[config.mk]
export PLATFORM = ihp-sg13g2
export DESIGN_NAME = mult3_rr_arbiter_flat
export DESIGN_NICKNAME = d
export VERILOG_FILES = /design/src/rtl/mult3_pkg.sv /design/src/rtl/mult3_rr_arbiter_if.sv /design/src/rtl/mult3x3_core.sv /design/src/rtl/mult3_rr_arbiter.sv /design/src/flat_wrapper.sv
export SDC_FILE = /design/constraint.sdc
export NUM_CORES = 1
export LEC_CHECK = 0
export BUFFER_PORTS_ARGS = -buffer_cell sg13g2_buf_2
export CORE_MARGIN = 24
export CORE_UTILIZATION = 30
export DETAILED_ROUTE_END_ITERATION = 7
export SYNTH_ARGS = -nofsm -noshare
export SYNTH_HDL_FRONTEND = slang
export SYNTH_SLANG_ARGS = --single-unit
[constraint.sdc]
create_clock -name clk -period 2.6 [get_ports clk]
set_clock_uncertainty 0.05 [all_clocks]
set_input_delay 0.26 -clock clk [delete_from_list [all_inputs] [get_ports clk]]
set_output_delay 0.26 -clock clk [all_outputs]
set_load 0.01 [all_outputs]
[src/rtl/mult3_pkg.sv]
// Shared types and helpers for the round-robin shared 3x3 multiplier.
package mult3_pkg;

    localparam int OPW = 3;
    localparam int PW  = 6;

    typedef logic [OPW-1:0] operand_t;
    typedef logic [PW-1:0]  product_t;

    // Round-robin successor of ptr among n requesters.
    function automatic int unsigned next_rr(input int unsigned ptr, input int unsigned n);
        return (ptr + 1) % n;
    endfunction

endpackage

[src/rtl/mult3_rr_arbiter_if.sv]
// Request/response bundle between operand sources, the arbiter and the product consumer.
interface mult3_rr_arbiter_if #(
    parameter int NREQ = 4,
    parameter int IDW  = 3
);
    logic [NREQ-1:0]   req_valid;
    logic [3*NREQ-1:0] req_a;
    logic [3*NREQ-1:0] req_b;
    logic [NREQ-1:0]   req_ready;
    logic              rsp_valid;
    logic [5:0]        rsp_p;
    logic [IDW-1:0]    rsp_id;
    logic              rsp_ready;
    logic [7:0]        busy_cnt;

    // Arbiter side.
    modport slave (
        input  req_valid, req_a, req_b, rsp_ready,
        output req_ready, rsp_valid, rsp_p, rsp_id, busy_cnt
    );

    // Requester/consumer side.
    modport master (
        output req_valid, req_a, req_b, rsp_ready,
        input  req_ready, rsp_valid, rsp_p, rsp_id, busy_cnt
    );
endinterface

[src/rtl/mult3x3_core.sv]
// Purely combinational 3x3 unsigned multiplier; full 6-bit product.
module mult3x3_core
    import mult3_pkg::*;
(
    input  operand_t a,
    input  operand_t b,
    output product_t p
);
    assign p = product_t'(a) * product_t'(b);
endmodule

[src/rtl/mult3_rr_arbiter.sv]
// Round-robin sharing of one 3x3 multiplier among NREQ requesters, with a
// single registered result slot and a saturating backpressure counter.
module mult3_rr_arbiter
    import mult3_pkg::*;
#(
    parameter int NREQ = 4,
    parameter int IDW  = 3
) (
    input  logic              clk,
    input  logic              rst,
    mult3_rr_arbiter_if.slave bus
);

    logic [IDW-1:0]  rr_ptr_q,    rr_ptr_d;
    logic            rsp_valid_q, rsp_valid_d;
    product_t        rsp_p_q,     rsp_p_d;
    logic [IDW-1:0]  rsp_id_q,    rsp_id_d;
    logic [7:0]      busy_cnt_q,  busy_cnt_d;

    logic            slot_free;
    logic            grant_any;
    logic            grant;
    logic [IDW-1:0]  grant_idx;
    logic [NREQ-1:0] req_ready_vec;
    operand_t        op_a, op_b;
    product_t        core_p;

    assign slot_free = !rsp_valid_q || bus.rsp_ready;

    // First valid requester at or after rr_ptr, wrapping modulo NREQ.
    always_comb begin
        // NOTE: every output of a combinational block gets a default first, so no path leaves it unassigned and a latch is never inferred.
        grant_any = 1'b0;
        grant_idx = '0;
        for (int k = 0; k < NREQ; k++) begin
            if (!grant_any && bus.req_valid[(int'(rr_ptr_q) + k) % NREQ]) begin
                grant_any = 1'b1;
                grant_idx = IDW'((int'(rr_ptr_q) + k) % NREQ);
            end
        end
    end

    // Reset suppresses the grant so nothing is accepted while it is held.
    assign grant = grant_any && slot_free && !rst;

    always_comb begin
        req_ready_vec = '0;
        if (grant) req_ready_vec[grant_idx] = 1'b1;
    end

    assign op_a = bus.req_a[int'(grant_idx)*OPW +: OPW];
    assign op_b = bus.req_b[int'(grant_idx)*OPW +: OPW];

    mult3x3_core u_core (
        .a (op_a),
        .b (op_b),
        .p (core_p)
    );

    always_comb begin
        rr_ptr_d    = rr_ptr_q;
        rsp_valid_d = rsp_valid_q;
        rsp_p_d     = rsp_p_q;
        rsp_id_d    = rsp_id_q;
        busy_cnt_d  = busy_cnt_q;

        if (grant) begin
            rsp_valid_d = 1'b1;
            rsp_p_d     = core_p;
            rsp_id_d    = grant_idx;
            rr_ptr_d    = IDW'(next_rr(32'(grant_idx), NREQ));
        end else if (bus.rsp_ready) begin
            rsp_valid_d = 1'b0;
        end

        if (rsp_valid_q && !bus.rsp_ready && busy_cnt_q != 8'hFF)
            busy_cnt_d = busy_cnt_q + 8'd1;
    end

    always_ff @(posedge clk) begin
        // NOTE: sequential state uses non-blocking assignments so every flop samples pre-edge values regardless of statement order.
        if (rst) begin
            rr_ptr_q    <= '0;
            rsp_valid_q <= 1'b0;
            rsp_p_q     <= '0;
            rsp_id_q    <= '0;
            busy_cnt_q  <= '0;
        end else begin
            rr_ptr_q    <= rr_ptr_d;
            rsp_valid_q <= rsp_valid_d;
            rsp_p_q     <= rsp_p_d;
            rsp_id_q    <= rsp_id_d;
            busy_cnt_q  <= busy_cnt_d;
        end
    end

    assign bus.req_ready = req_ready_vec;
    assign bus.rsp_valid = rsp_valid_q;
    assign bus.rsp_p     = rsp_p_q;
    assign bus.rsp_id    = rsp_id_q;
    assign bus.busy_cnt  = busy_cnt_q;

endmodule

[src/flat_wrapper.sv]
// flat-port wrapper written by rule: the top's interface ports become plain ports
module mult3_rr_arbiter_flat import mult3_pkg::*;
#(
    parameter int NREQ = 4,
    parameter int IDW  = 3
)
  (clk, rst, bus_req_valid, bus_req_a, bus_req_b, bus_rsp_ready, bus_req_ready, bus_rsp_valid, bus_rsp_p, bus_rsp_id, bus_busy_cnt);
  mult3_rr_arbiter_if #(.NREQ(NREQ), .IDW(IDW)) bus_i ();
  input  logic clk;
  input  logic rst;
  input wire logic [$bits(bus_i.req_valid)-1:0] bus_req_valid;
  input wire logic [$bits(bus_i.req_a)-1:0] bus_req_a;
  input wire logic [$bits(bus_i.req_b)-1:0] bus_req_b;
  input wire logic [$bits(bus_i.rsp_ready)-1:0] bus_rsp_ready;
  output wire logic [$bits(bus_i.req_ready)-1:0] bus_req_ready;
  output wire logic [$bits(bus_i.rsp_valid)-1:0] bus_rsp_valid;
  output wire logic [$bits(bus_i.rsp_p)-1:0] bus_rsp_p;
  output wire logic [$bits(bus_i.rsp_id)-1:0] bus_rsp_id;
  output wire logic [$bits(bus_i.busy_cnt)-1:0] bus_busy_cnt;
  assign bus_i.req_valid = bus_req_valid;
  assign bus_i.req_a = bus_req_a;
  assign bus_i.req_b = bus_req_b;
  assign bus_i.rsp_ready = bus_rsp_ready;
  assign bus_req_ready = bus_i.req_ready;
  assign bus_rsp_valid = bus_i.rsp_valid;
  assign bus_rsp_p = bus_i.rsp_p;
  assign bus_rsp_id = bus_i.rsp_id;
  assign bus_busy_cnt = bus_i.busy_cnt;
  mult3_rr_arbiter #(.NREQ(NREQ), .IDW(IDW)) u_core (.clk(clk), .rst(rst), .bus(bus_i));
endmodule
* Yosys cells after proc, flatten, opt, wreduce, memory -nomap -nowiden
Cells that the tools add are included. Widths: inputs -> output; s select.
Storage, ports and cells: output and inout port bits 22, register bits 20, word-level logic and storage cells 67
Operators by class: multiply operators 2, shift operators 2, eq/ne operators 1, muxes and demuxes 24, reductions and logical operators 19, $add $sub $neg 5, bitwise logic cells 3, order comparisons 6
Operator list (count):
- $shiftx 12x32->3 | 2
- $mux 1 | 14
- $lt 3x4->1 const B | 3
- $mux 3 | 3
- $add 8x1->8 const B | 1
- $bmux 1 s2 | 4
- $logic_and 1x1->1 | 8
- $ne 8x8->1 const B | 1
- $logic_not 1->1 | 6
- $mul 3x3->6 | 1
- $reduce_or 2->1 | 3
- $mul 3x2->5 const B | 1
- $add 2x1->2 const B | 2
- $add 2x2->2 const B | 2
- $mux 4 | 1
- $and 1x1->1 const A | 3
- $ge 3x1->1 const B | 1
- $lt 2x3->1 const B | 1
- $lt 3x3->1 const B | 1
- $demux 1 s2 | 1
- $mux 2 | 1
- $reduce_bool 2->1 | 1
- $logic_or 1x1->1 | 1

* Depth between registers and ports, before layout
Gate-level depths: netlist of run 1.
depth after elaboration 19, mapped depth 9, gate-level depth less buffers 8

* Hierarchy
From an unflattened synthesis of run 1, not the netlist that was laid out.
Second synthesis, totals: cell total of the unflattened synthesis 156, area, all modules 2376.9 µm²
Modules (own cells, without submodules):
- mult3_rr_arbiter | times used 1, cells each 120, area each 2041.2 µm², sequential area each 930.8 µm²
- mult3x3_core | times used 1, cells each 36, area each 335.7 µm², sequential area each 0.0 µm²

* Worst setup path before layout of run 1
OpenSTA, ideal clock, no wires.
path kind input to register, start point in bus_req_valid[0], end point reg u_core.rsp_p_q[3] (netlist: u_core.bus.rsp_p[3]), cell stages on the path 9, setup time 117 ps, data required time 2433 ps, data arrival time 1470 ps, slack 963 ps, cells stage by stage nor2b_1 > or2_1 > a22oi_1 > buf_8 > mux4_1 > nand2_2 > mux2_1 > nor4_2 > a21o_1
On the way: longest elaborated chain between the ends 15, elaborated cells between the ends (all ways) 31, classes of those cells 2 x mul; 2 x shift; 19 x mux; 8 x reduce/logical
RTL lines:
- start, declared | line flat_wrapper.sv:11 | input wire logic [$bits(bus_i.req_valid)-1:0] bus_req_valid;
- $bmux 1 s2 | line mult3_rr_arbiter.sv:36 | if (!grant_any && bus.req_valid[(int'(rr_ptr_q) + k) % NREQ]) begin
- $mux 1 (implied by the code) | line mult3_rr_arbiter.sv:36
- $mux 1 | line mult3_rr_arbiter.sv:36
- $logic_not 1->1 | line mult3_rr_arbiter.sv:36
- $logic_and 1x1->1 | line mult3_rr_arbiter.sv:36
- $mux 1 | line mult3_rr_arbiter.sv:36
- $logic_not 1->1 | line mult3_rr_arbiter.sv:36
- $logic_and 1x1->1 | line mult3_rr_arbiter.sv:36
- $mux 1 | line mult3_rr_arbiter.sv:36
- $logic_not 1->1 | line mult3_rr_arbiter.sv:36
- $logic_and 1x1->1 | line mult3_rr_arbiter.sv:36
- $mux 3 | line mult3_rr_arbiter.sv:36
- $mul 3x2->5 | line mult3_rr_arbiter.sv:51, mult3_rr_arbiter.sv:52
- $shiftx 12x32->3, on equally long branches | line mult3_rr_arbiter.sv:51, mult3_rr_arbiter.sv:52
- $mul 3x3->6 | line mult3x3_core.sv:9 | assign p = product_t'(a) * product_t'(b);
- end signal, assigned | line mult3_rr_arbiter.sv:91 | rsp_p_q <= rsp_p_d;
- end, declared | line mult3_rr_arbiter.sv:16 | product_t rsp_p_q, rsp_p_d;
Parallel ways exist; a longest one is shown, timed or not. The select of a mux whose other input is x is not followed. A chain may end at the register's enable or synchronous reset.

* Worst setup path in the final report of run 1
start point reg u_core.rr_ptr_q[1], end point reg u_core.rsp_p_q[3] (netlist: u_core.bus.rsp_p[3])
On the way: longest elaborated chain between the ends 15, elaborated cells between the ends (all ways) 40, classes of those cells 3 x add/sub; 2 x mul; 2 x shift; 19 x mux; 3 x bitwise; 11 x reduce/logical
RTL lines:
- start, declared | line mult3_rr_arbiter.sv:14 | logic [IDW-1:0] rr_ptr_q, rr_ptr_d;
- start signal, assigned | line mult3_rr_arbiter.sv:89 | rr_ptr_q <= rr_ptr_d;
- $add 2x1->2 or $bmux 1 s2 (tied branches) | line mult3_rr_arbiter.sv:36, mult3_rr_arbiter.sv:38
- $bmux 1 s2 or $mux 1 (tied branches) | line mult3_rr_arbiter.sv:36
- $mux 1 (implied by the code) | line mult3_rr_arbiter.sv:36
- $mux 1 (implied by the code) or $logic_not 1->1 (tied branches) | line mult3_rr_arbiter.sv:36
- $logic_and 1x1->1 | line mult3_rr_arbiter.sv:36
- $mux 1 | line mult3_rr_arbiter.sv:36
- $logic_not 1->1 | line mult3_rr_arbiter.sv:36
- $logic_and 1x1->1 | line mult3_rr_arbiter.sv:36
- $mux 1 | line mult3_rr_arbiter.sv:36
- $logic_not 1->1 | line mult3_rr_arbiter.sv:36
- $logic_and 1x1->1 | line mult3_rr_arbiter.sv:36
- $mux 3 | line mult3_rr_arbiter.sv:36
- $mul 3x2->5 | line mult3_rr_arbiter.sv:51, mult3_rr_arbiter.sv:52
- $shiftx 12x32->3, on equally long branches | line mult3_rr_arbiter.sv:51, mult3_rr_arbiter.sv:52
- $mul 3x3->6 | line mult3x3_core.sv:9
Parallel ways exist; a longest one is shown, timed or not. The select of a mux whose other input is x is not followed.

==> results of run 1 <==
==> final cells by class <==
cell class	count	share of cell area
Clock buffer	5	0.0238
Clock inverter	1	0.00179
Inverter	10	0.0179
Multi-Input combinational cell	115	0.428
Sequential cell	19	0.306
Tie cell	20	0.0476
Timing Repair Buffer	61	0.176
==> metal layers <==
layer / vias up / track usage / wire length (um)
Metal2: 516 / 0.106 / 3200
Metal5: - / 0 / 0
Metal4: 0 / 0 / 37
Metal1: 688 / - / -
Metal3: 7 / 0.0561 / 2160
==> kinds of logic (layout without fill, tap and decap cells) <==
logic type                count (synthesis)  in the layout  share of synthesized area
and+or+nand+nor                          69             69                      0.262
AOI/OAI and AO/OA                        30             30                      0.129
DFF                                      19             19                      0.393
buffers and inverters                    16             77                     0.0513
xor gates and xnor gates                  9              9                     0.0551
muxes                                     7              7                      0.104
other                                     2             20                    0.00613
==> stage by stage <==
stage          instances  instance area [sq um]
2_1_floorplan        170                   2500
4_1_cts              231                   3050
5_1_grt              231                   3050
6_report             231                   3050
3_5_place_dp         225                   2970
3_3_place_gp         225                   2970
==> cells in the final DEF, fill, tap and decap left out, types with 4 or more instances in the layout <==
| master | instances |
|---|---|
| dfrbpq_1 | 19 |
| inv_1 | 11 |
| nor2b_1 | 5 |
| nor2_1 | 17 |
| and2_1 | 6 |
| o21ai_1 | 11 |
| a21o_1 | 4 |
| mux4_1 | 6 |
| buf_4 | 5 |
| nand2_1 | 12 |
| a21oi_1 | 9 |
| tiehi | 19 |
| nor3_1 | 7 |
| a22oi_1 | 4 |
| buf_2 | 51 |
| xnor2_1 | 6 |
| buf_1 | 10 |
| nand3_1 | 6 |
==> flip-flops by register name, summed over array words and instances (netlist names) <==
signal	flops
u_core.rr_ptr_q	2
u_core.bus.rsp_id	2
u_core.bus.busy_cnt	8
u_core.bus.rsp_p	6
u_core.bus.rsp_valid	1
==> power by group through the flow <==
| stage | Combinational (mW) | Sequential (mW) | Clock (mW) |
|---|---|---|---|
| finish | 0.218 | 0.439 | 0.135 |
| global route | 0.243 | 0.442 | 0.149 |
| CTS | 0.219 | 0.440 | 0.137 |
| detailed placement | 0.218 | 0.444 | 0 |
| global placement | 0.217 | 0.444 | 0 |
| floorplan | 0.151 | 0.446 | 0 |
==> path summary, 6_finish.rpt <==
kind                                       endpoint  depth (start not counted)
setup / recovery   u_core.bus.rsp_p[3]$_SDFFE_PP0P_                          9
hold / removal    u_core.bus.rsp_valid$_SDFFE_PP0P_                          2
setup reg to reg   u_core.bus.rsp_p[3]$_SDFFE_PP0P_                          9
hold reg to reg    u_core.bus.rsp_p[5]$_SDFFE_PP0P_                          2
==> critical path: cells and delay by family (launching register included) <==
family	cells	cell delay, ns
buffers and inverters	1	0.26
flip-flops	1	0.21
AO/OA/AOI/OAI	4	0.43
multiplexers	2	0.56
AND/OR/NAND/NOR	2	0.19
==> run_results.csv, run 1 <==
group,metric,value,unit
clock_network,clk_pin_slew_worst_paths,0.04,ns
critical_path,slowest_stage,"mux4_1",
timing,fin_tns_setup,0,ns
synth,post-synth-top-count-cell,"dfrbpq_1",
global_route,grt.total_usage,0.0390,
synth,synth_common_cells,"dfrbpq_1 (19), nor2_1 (17), nand2_1 (12), o21ai_1 (11), inv_1 (10)",
clock_network,cts_tree,"built",
die,dieArea,18700,sq um
die,core-area,7380,sq um
pwr,p_int,0.606,mW
die,rows,22,
critical_path,cp.required,2.62,ns
critical_path,crit_fanout,7,
route,drt_pass1_iterations,4,
timing,worstMarginPinSlew,0.308,ns
die,num_io_pins,53,
critical_path,end_kind,"register",
clock_network,ctsResizeCount,0,
global_route,antenna_found_initial,0,
route,vias_per_cell,5.24,
critical_path,r2r_start,"u_core.rr_ptr_q[1]$_SDFFE_PP0P_",
timing,holdWs,0.180,ns
finish,n_antenna_cell,0,
finish,multi_input_area,1300,sq um
finish,postLayoutCoreUtil,0.413,
clock_network,clk_latency,0.18,ns
global_route,grt-ovfl-total,0,
critical_path,slowest_delay,0.38,ns
die,die_h,137,um
run_status,outcome,"finished, final reports clean",
placed_design,io_buffer_count,51,
timing,drv_fanout,0,
clock_network,h-tree-depth,2,
route,drtIter0Drc,57,
worst_hold_path,min_from,"rst",
critical_path,worstPathCellList,"a21oi_1, o21ai_1, a22oi_1, buf_1, mux4_1, nand2_2, mux2_1, nor4_2, a21o_1",
placed_design,gp_congestion,0.497,
critical_path,startpoint_type,"register",
global_route,grt_pass1_vias,1226,
pwr,p_sw,0.186,mW
pwr,seqPwrFrac,0.554,
critical_path,r2r_slack,0.77,ns
die,chipWidth,137,um
timing,finalCritPeriodShare,0.703,
route,vias,1211,
critical_path,startpoint,"u_core.rr_ptr_q[1]$_SDFFE_PP0P_",
critical_path,arrival,1.85,ns
die,taps,0,
synth,synth.ff_latch_count,19,
timing,relSlewSlack,0.877,
route,wl_per_cell,23.4,um
pwr,pwr-share-clk,0.170,
route,drc,0,
timing,setup_viol,0,
synth,synth_ff_type,"dfrbpq_1",
synth,ys_types,33,
die,floorplan.initialDensity,0.321,
finish,n_fill_cell,494,
finish,fin_nets,263,
synth,syn_avg_cell_area,15.6,sq um
placed_design,dp_hpwl,4.66,mm
clock_network,ctsHoldBuffers,0,
flow_run,max_cap_violations,0,
synth,netlist_top_cells_area,"dfrbpq_1 (39%), mux4_1 (9.6%), nor2_1 (5.2%)",
route,wirelength,5.40,mm
finish,syn2layout_area_growth,28.6,%
global_route,grt_pass1_wl,8.32,mm
clock_network,cts_setup_buffers,0,
pwr,finalPower,0.792,mW
timing,timing.fmax,0.547,GHz
pwr,pwr-share-comb,0.276,
critical_path,path_class,"register to register",
synth,synth_top_cell_by_area,"dfrbpq_1",
pwr,swShare,0.235,
clock_network,cts_buffers,5,
route,antenna_left,0,
finish,drive_gt1_frac,0.273,
timing,hold_viol,0,
timing,min_period,1.83,ns
clock_network,root_buffer,"buf_4",
global_route,grt_max_degree,9,
synth,ys.warnings.count,1,
timing,slew_viol_final,0,
synth,synth.yosys.seq_area_share,0.393,
finish,regArea,931,sq um
placed_design,place_ws,0.643,ns
synth,syn_area,2370,sq um
synth,synthCells,152,
timing,rsz0062_at_grt,"false",
worst_hold_path,hold_class,"input port to register",
clock_network,cts_buffer_depth,2,
pwr,p_per_area,260,nW/um^2
pwr,irDropWorstVdd,0.00168,V
pwr,p_leak,278,nW
synth,yosysTopAreaCellShare,0.393,
timing,setup_ws,0.773,ns
clock_network,cts.sinks,19,
(Power assumes the default switching activity.)
==> inputs of run 2 (changes only) <==
==> constraint.sdc (replaced) <==
create_clock -name clk -period 1.45 [get_ports clk]
set_clock_uncertainty 0.05 [all_clocks]
set_input_delay 0.145 -clock clk [delete_from_list [all_inputs] [get_ports clk]]
set_output_delay 0.145 -clock clk [all_outputs]
set_load 0.01 [all_outputs]
==> run_results.csv, run 2 (synthesis results as in run 1) <==
group,metric,value,unit
run_status,outcome,"complete, but fails checks",
run_status,violations,"negative setup slack",
timing,setup_ws,-0.124,ns
pwr,p_sw,0.370,mW
global_route,grt.total_usage,0.0408,
pwr,swShare,0.241,
route,wirelength_metal2,3.50,mm
flow_run,max_cap_violations,0,
timing,slew_viol_final,0,
critical_path,path_class,"register to register",
die,num_io_pins,53,
die,chipWidth,137,um
finish,fin_nets,298,
die,taps,0,
placed_design,placedCellCount,251,
clock_network,h-tree-depth,2,
die,floorplan.initialDensity,0.321,
finish,n_fill_cell,477,
route,vias,1371,
global_route,grt-ovfl-total,0,
clock_network,cts_tree,"built",
finish,multi_input_area,1340,sq um
pwr,p_leak,260,nW
route,drc,0,
finish,n_antenna_cell,0,
timing,fin_tns_setup,-0.381,ns
pwr,p_int,1.17,mW
worst_hold_path,min_to,"u_core.rr_ptr_q[1]$_SDFFE_PP0P_",
timing,setup_viol,5,
timing,worstMarginPinSlew,0.281,ns
critical_path,r2r_end,"u_core.bus.rsp_p[3]$_SDFFE_PP0P_",
route,wl_metal3,2.32,mm
critical_path,cp.required,1.47,ns
placed_design,place_ws,-0.171,ns
die,die_h,137,um
critical_path,startpoint_type,"register",
global_route,grt_pass1_wl,8.82,mm
finish,largest_register_ffs,8,
clock_network,cts_buffers,5,
worst_hold_path,hold_class,"input port to register",
route,drtIter0Drc,69,
route,drt_pass1_iterations,4,
route,wl_per_cell,22.0,um
finish,syn2layout_area_growth,44.1,%
critical_path,reg2reg_depth,10,
die,dieArea,18700,sq um
pwr,pwr-share-clk,0.156,
route,vias_per_cell,5.15,
timing,hold_viol,0,
pwr,finalPower,1.54,mW
timing,min_period,1.57,ns
worst_hold_path,holdPathStages,2,
global_route,grt_max_degree,9,
finish,layout_common_cells,"buf_2 (59), buf_1 (33), tiehi (19)",
clock_network,root_buffer,"buf_4",
finish,drive_gt1_frac,0.316,
die,rows,22,
finish,regArea,934,sq um
route,wirelength,5.84,mm
route,metal4WireLength,16,um
die,core-area,7380,sq um
pwr,irDropWorstVdd,0.00643,V
pwr,pwr-share-comb,0.331,
timing,relSlewSlack,0.888,
pwr,p_per_area,450,nW/um^2
critical_path,arrival,1.60,ns
critical_path,r2r_slack,-0.12,ns
finish,postLayoutCoreUtil,0.462,
timing,timing.fmax,0.635,GHz
timing,rsz0062_at_grt,"true",
pwr,seqPwrFrac,0.513,
clock_network,clk_pin_slew_worst_paths,0.04,ns
global_route,antenna_found_initial,0,
global_route,grt_pass1_vias,1398,
critical_path,crit_fanout,7,
critical_path,end_kind,"register",
timing,drv_fanout,0,
critical_path,r2r_start,"u_core.rr_ptr_q[1]$_SDFFE_PP0P_",
placed_design,gp_congestion,0.511,
finish,layout_commonest_cell,"buf_2",
clock_network,clk_latency,0.18,ns
placed_design,dp_hpwl,4.87,mm
worst_hold_path,min_from,"rst",
route,antenna_left,0,
finish,final_cells,266,
timing,finalCritPeriodShare,1.09,
clock_network,cts_buffer_depth,2,
clock_network,cts.sinks,19,
placed_design,io_buffer_count,51,
run 2: changes by cell type in the layout (fill, tap and decap cells not counted), sizes merged:
cell,previous run,this run
buf,66,101
run 2: layer usage:
layer   track usage  part of all wire  vias to the layer above
Metal3       0.0581              0.40                        8
Metal2        0.111              0.60                      602
Metal1            -                 -                      761
Metal4            0            0.0027                        0
Metal5            0                 0                        -
run 2: how the worst max path moves through the flow:
stage                                       endpoint  cells after the start  slack (ns)                            start
floorplan           u_core.bus.rsp_p[3]$_SDFFE_PP0P_                      9       -0.07  u_core.rr_ptr_q[0]$_SDFFE_PP0P_
global placement    u_core.bus.rsp_p[3]$_SDFFE_PP0P_                     10       -0.12                 bus_req_valid[0]
detailed placement  u_core.bus.rsp_p[3]$_SDFFE_PP0P_                     10       -0.17                 bus_req_valid[0]
CTS                 u_core.bus.rsp_p[3]$_SDFFE_PP0P_                      9        -0.1  u_core.rr_ptr_q[0]$_SDFFE_PP0P_
global route        u_core.bus.rsp_p[2]$_SDFFE_PP0P_                      9       -0.20  u_core.rr_ptr_q[1]$_SDFFE_PP0P_
finish              u_core.bus.rsp_p[3]$_SDFFE_PP0P_                     10       -0.12  u_core.rr_ptr_q[1]$_SDFFE_PP0P_
run 2: power by group through the flow:
stage,logic (mW),clock network (mW),registers (mW)
2_1_floorplan,0.271,0,0.799
3_3_place_gp,0.446,0,0.793
3_5_place_dp,0.451,0,0.794
4_1_cts,0.476,0.248,0.788
5_1_grt,0.558,0.276,0.791
6_report,0.509,0.240,0.788
run 2: layout make-up:
| type | count | share of cell area |
|---|---|---|
| multi-input cells | 115 | 0.393 |
| flip-flops and latches | 19 | 0.274 |
| repair buffers | 96 | 0.252 |
| tie cells | 20 | 0.0425 |
| clock buffers | 5 | 0.0213 |
| inverters | 10 | 0.0159 |
| clock inverters | 1 | 0.00159 |
run 2: what timing repair did:
item                                    CTS  global route
hold buffers                              0             0
pin swaps                                 4            11
endpoints found under the setup margin    6            10
resized for setup                         7            10
setup buffers                             6             4
hold endpoints to repair                  0             0
run 2: critical path: stages, from the launching register on:
cell      delay [ns]
dfrbpq_2        0.19
a21oi_2         0.06
o21ai_1         0.07
a22oi_1         0.14
buf_8           0.14
mux4_1          0.30
buf_1           0.10
nor2b_2         0.07
and4_1          0.16
o21ai_1         0.07
a21o_1          0.11
run 2: stage by stage:
stage | hold slack (ns) | area [sq um]
2_1_floorplan | 0.245 | 2500
4_1_cts | 0.0668 | 3340
3_3_place_gp | 0.234 | 3180
5_1_grt | 0.0674 | 3410
6_report | 0.0773 | 3410
3_5_place_dp | 0.240 | 3180
==> inputs of run 3 (changes only) <==
--- a/config.mk
+++ b/config.mk
@@ -7,8 +7,9 @@
 export LEC_CHECK = 0
 export BUFFER_PORTS_ARGS = -buffer_cell sg13g2_buf_2
 export CORE_MARGIN = 24
-export CORE_UTILIZATION = 30
+export CORE_UTILIZATION = 46
 export DETAILED_ROUTE_END_ITERATION = 7
+export PLACE_DENSITY = 0.77
 export SYNTH_ARGS = -nofsm -noshare
 export SYNTH_HDL_FRONTEND = slang
 export SYNTH_SLANG_ARGS = --single-unit
==> run_results.csv, run 3 (synthesis results as in run 1) <==
group,metric,value,unit
timing,min_period,1.61,ns
timing,setup_ws,-0.156,ns
critical_path,slowest_delay,0.30,ns
route,metal4WireLength,327,um
run_status,outcome,"complete, but fails checks",
critical_path,startpoint_type,"register",
timing,timing.fmax,0.623,GHz
clock_network,clk_latency,0.18,ns
timing,setup_viol,4,
route,drc,0,
clock_network,cts.sinks,19,
route,wl_per_cell,23.4,um
timing,slew_viol_final,0,
global_route,grt.total_usage,0.0568,
pwr,p_per_area,454,nW/um^2
placed_design,dp_hpwl,4.87,mm
critical_path,crit_fanout,7,
die,rows,18,
die,num_io_pins,53,
finish,fin_nets,296,
critical_path,slowest_stage,"mux4_1",
pwr,p_leak,114,nW
die,chipWidth,120,um
run_status,violations,"negative setup slack",
critical_path,cp.required,1.47,ns
critical_path,worstPathCellList,"a21oi_2, o21ai_1, a22oi_1, buf_8, mux4_1, buf_1, nor2b_2, and4_1, o21ai_1, a21o_1",
critical_path,path_class,"register to register",
route,wl_metal3,2.23,mm
global_route,grt_max_degree,9,
pwr,finalPower,1.55,mW
clock_network,cts_buffers,5,
die,taps,0,
timing,hold_viol,0,
finish,layout_commonest_cell,"buf_2",
finish,drive_gt1_frac,0.330,
critical_path,end_kind,"register",
die,die_h,120,um
critical_path,path_buf_inv,2,
clock_network,root_buffer,"buf_4",
die,dieArea,14300,sq um
finish,n_antenna_cell,0,
die,core-area,4870,sq um
critical_path,cp_common_cell,"o21ai_1",
finish,syn2layout_area_growth,44.3,%
timing,fin_tns_setup,-0.501,ns
route,vias_per_cell,5.53,
timing,relSlewSlack,0.881,
clock_network,h-tree-depth,2,
global_route,grt-ovfl-total,0,
finish,largest_register_ffs,8,
flow_run,max_cap_violations,0,
critical_path,arrival,1.63,ns
clock_network,cts_tree,"built",
route,drt_pass1_iterations,4,
route,wirelength_metal2,3.63,mm
worst_hold_path,hold_class,"input port to register",
placed_design,io_buffer_count,51,
clock_network,cts_buffer_depth,2,
timing,rsz0062_at_grt,"true",
clock_network,clk_pin_slew_worst_paths,0.04,ns
timing,drv_fanout,0,
global_route,grt_pass1_wl,9.01,mm
route,antenna_left,0,
global_route,antenna_found_initial,0,
route,vias,1460,
route,drtIter0Drc,142,
finish,n_fill_cell,234,
critical_path,cp_top_family,"compound AO/OA/AOI/OAI gates",
global_route,grt_pass1_vias,1395,
timing,finalCritPeriodShare,1.11,
route,wirelength,6.19,mm
placed_design,place_ws,-0.162,ns
die,floorplan.initialDensity,0.487,
timing,worstMarginPinSlew,0.298,ns
finish,layout_common_cells,"buf_2 (58), buf_1 (31), tiehi (19)",
placed_design,gp_congestion,0.533,
pwr,irDropWorstVdd,0.00278,V
-- run 3: cell count changes in the layout (fill, tap and decap cells not counted), sizes merged --
cell | before | now
buf | 101 | 99
-- run 3: final timing paths --
path,start,to,cells past startpoint,slack (ns)
worst max-delay path,u_core.rr_ptr_q[1]$_SDFFE_PP0P_,u_core.bus.rsp_p[3]$_SDFFE_PP0P_,10,-0.16
worst min-delay path,rst,u_core.bus.rsp_id[1]$_SDFFE_PP0P_,2,0.08
worst max register to register,u_core.rr_ptr_q[1]$_SDFFE_PP0P_,u_core.bus.rsp_p[3]$_SDFFE_PP0P_,10,-0.16
worst min register to register,u_core.bus.rsp_p[5]$_SDFFE_PP0P_,u_core.bus.rsp_p[5]$_SDFFE_PP0P_,2,0.25
-- run 3: repair_timing --
item                                    4_1_cts  5_1_grt
endpoints found under the setup margin        6       10
hold buffers                                  0        0
gates resized for setup                       5       16
setup buffers                                 7        8
pin swaps                                     8        8
-- run 3: through the flow --
| stage | instance area, sq um | utilization | hold WS (ns) | instances |
|---|---|---|---|---|
| floorplan | 2500 | - | 0.245 | 170 |
| detailed placement | 3150 | 0.647 | 0.238 | 245 |
| CTS | 3290 | 0.677 | 0.0752 | 258 |
| global placement | 3150 | 0.647 | 0.234 | 245 |
| global route | 3420 | 0.703 | 0.0758 | 264 |
| finish | 3420 | 0.703 | 0.0778 | 264 |
-- run 3: worst register-to-register path, stage by stage (launching register included) --
cell,delay (ns)
dfrbpq_2,0.19
a21oi_2,0.06
o21ai_1,0.08
a22oi_1,0.15
buf_8,0.14
mux4_1,0.30
buf_1,0.10
nor2b_2,0.08
and4_1,0.15
o21ai_1,0.07
a21o_1,0.11
-- run 3: cell type report --
cell class	instances	area (sq um)	area share
inverter	10	58.1	0.0170
sequential	19	934	0.273
tie	20	145	0.0424
clock inverter	1	5.44	0.00159
clock buffer	5	72.6	0.0212
timing repair buffer	94	860	0.251
multi-input combinational	115	1340	0.393
-- run 3: power by group --
group	total [mW]	switching [mW]	internal [mW]
registers	0.788	0.0174	0.771
clock network	0.242	0.114	0.129
logic	0.523	0.253	0.270
total	1.55	0.384	1.17
-- run 3: per-layer routing --
metal	part of all wire	GRT usage
Metal5	0	0
Metal4	0.053	0.00199
Metal3	0.36	0.0780
Metal2	0.59	0.157
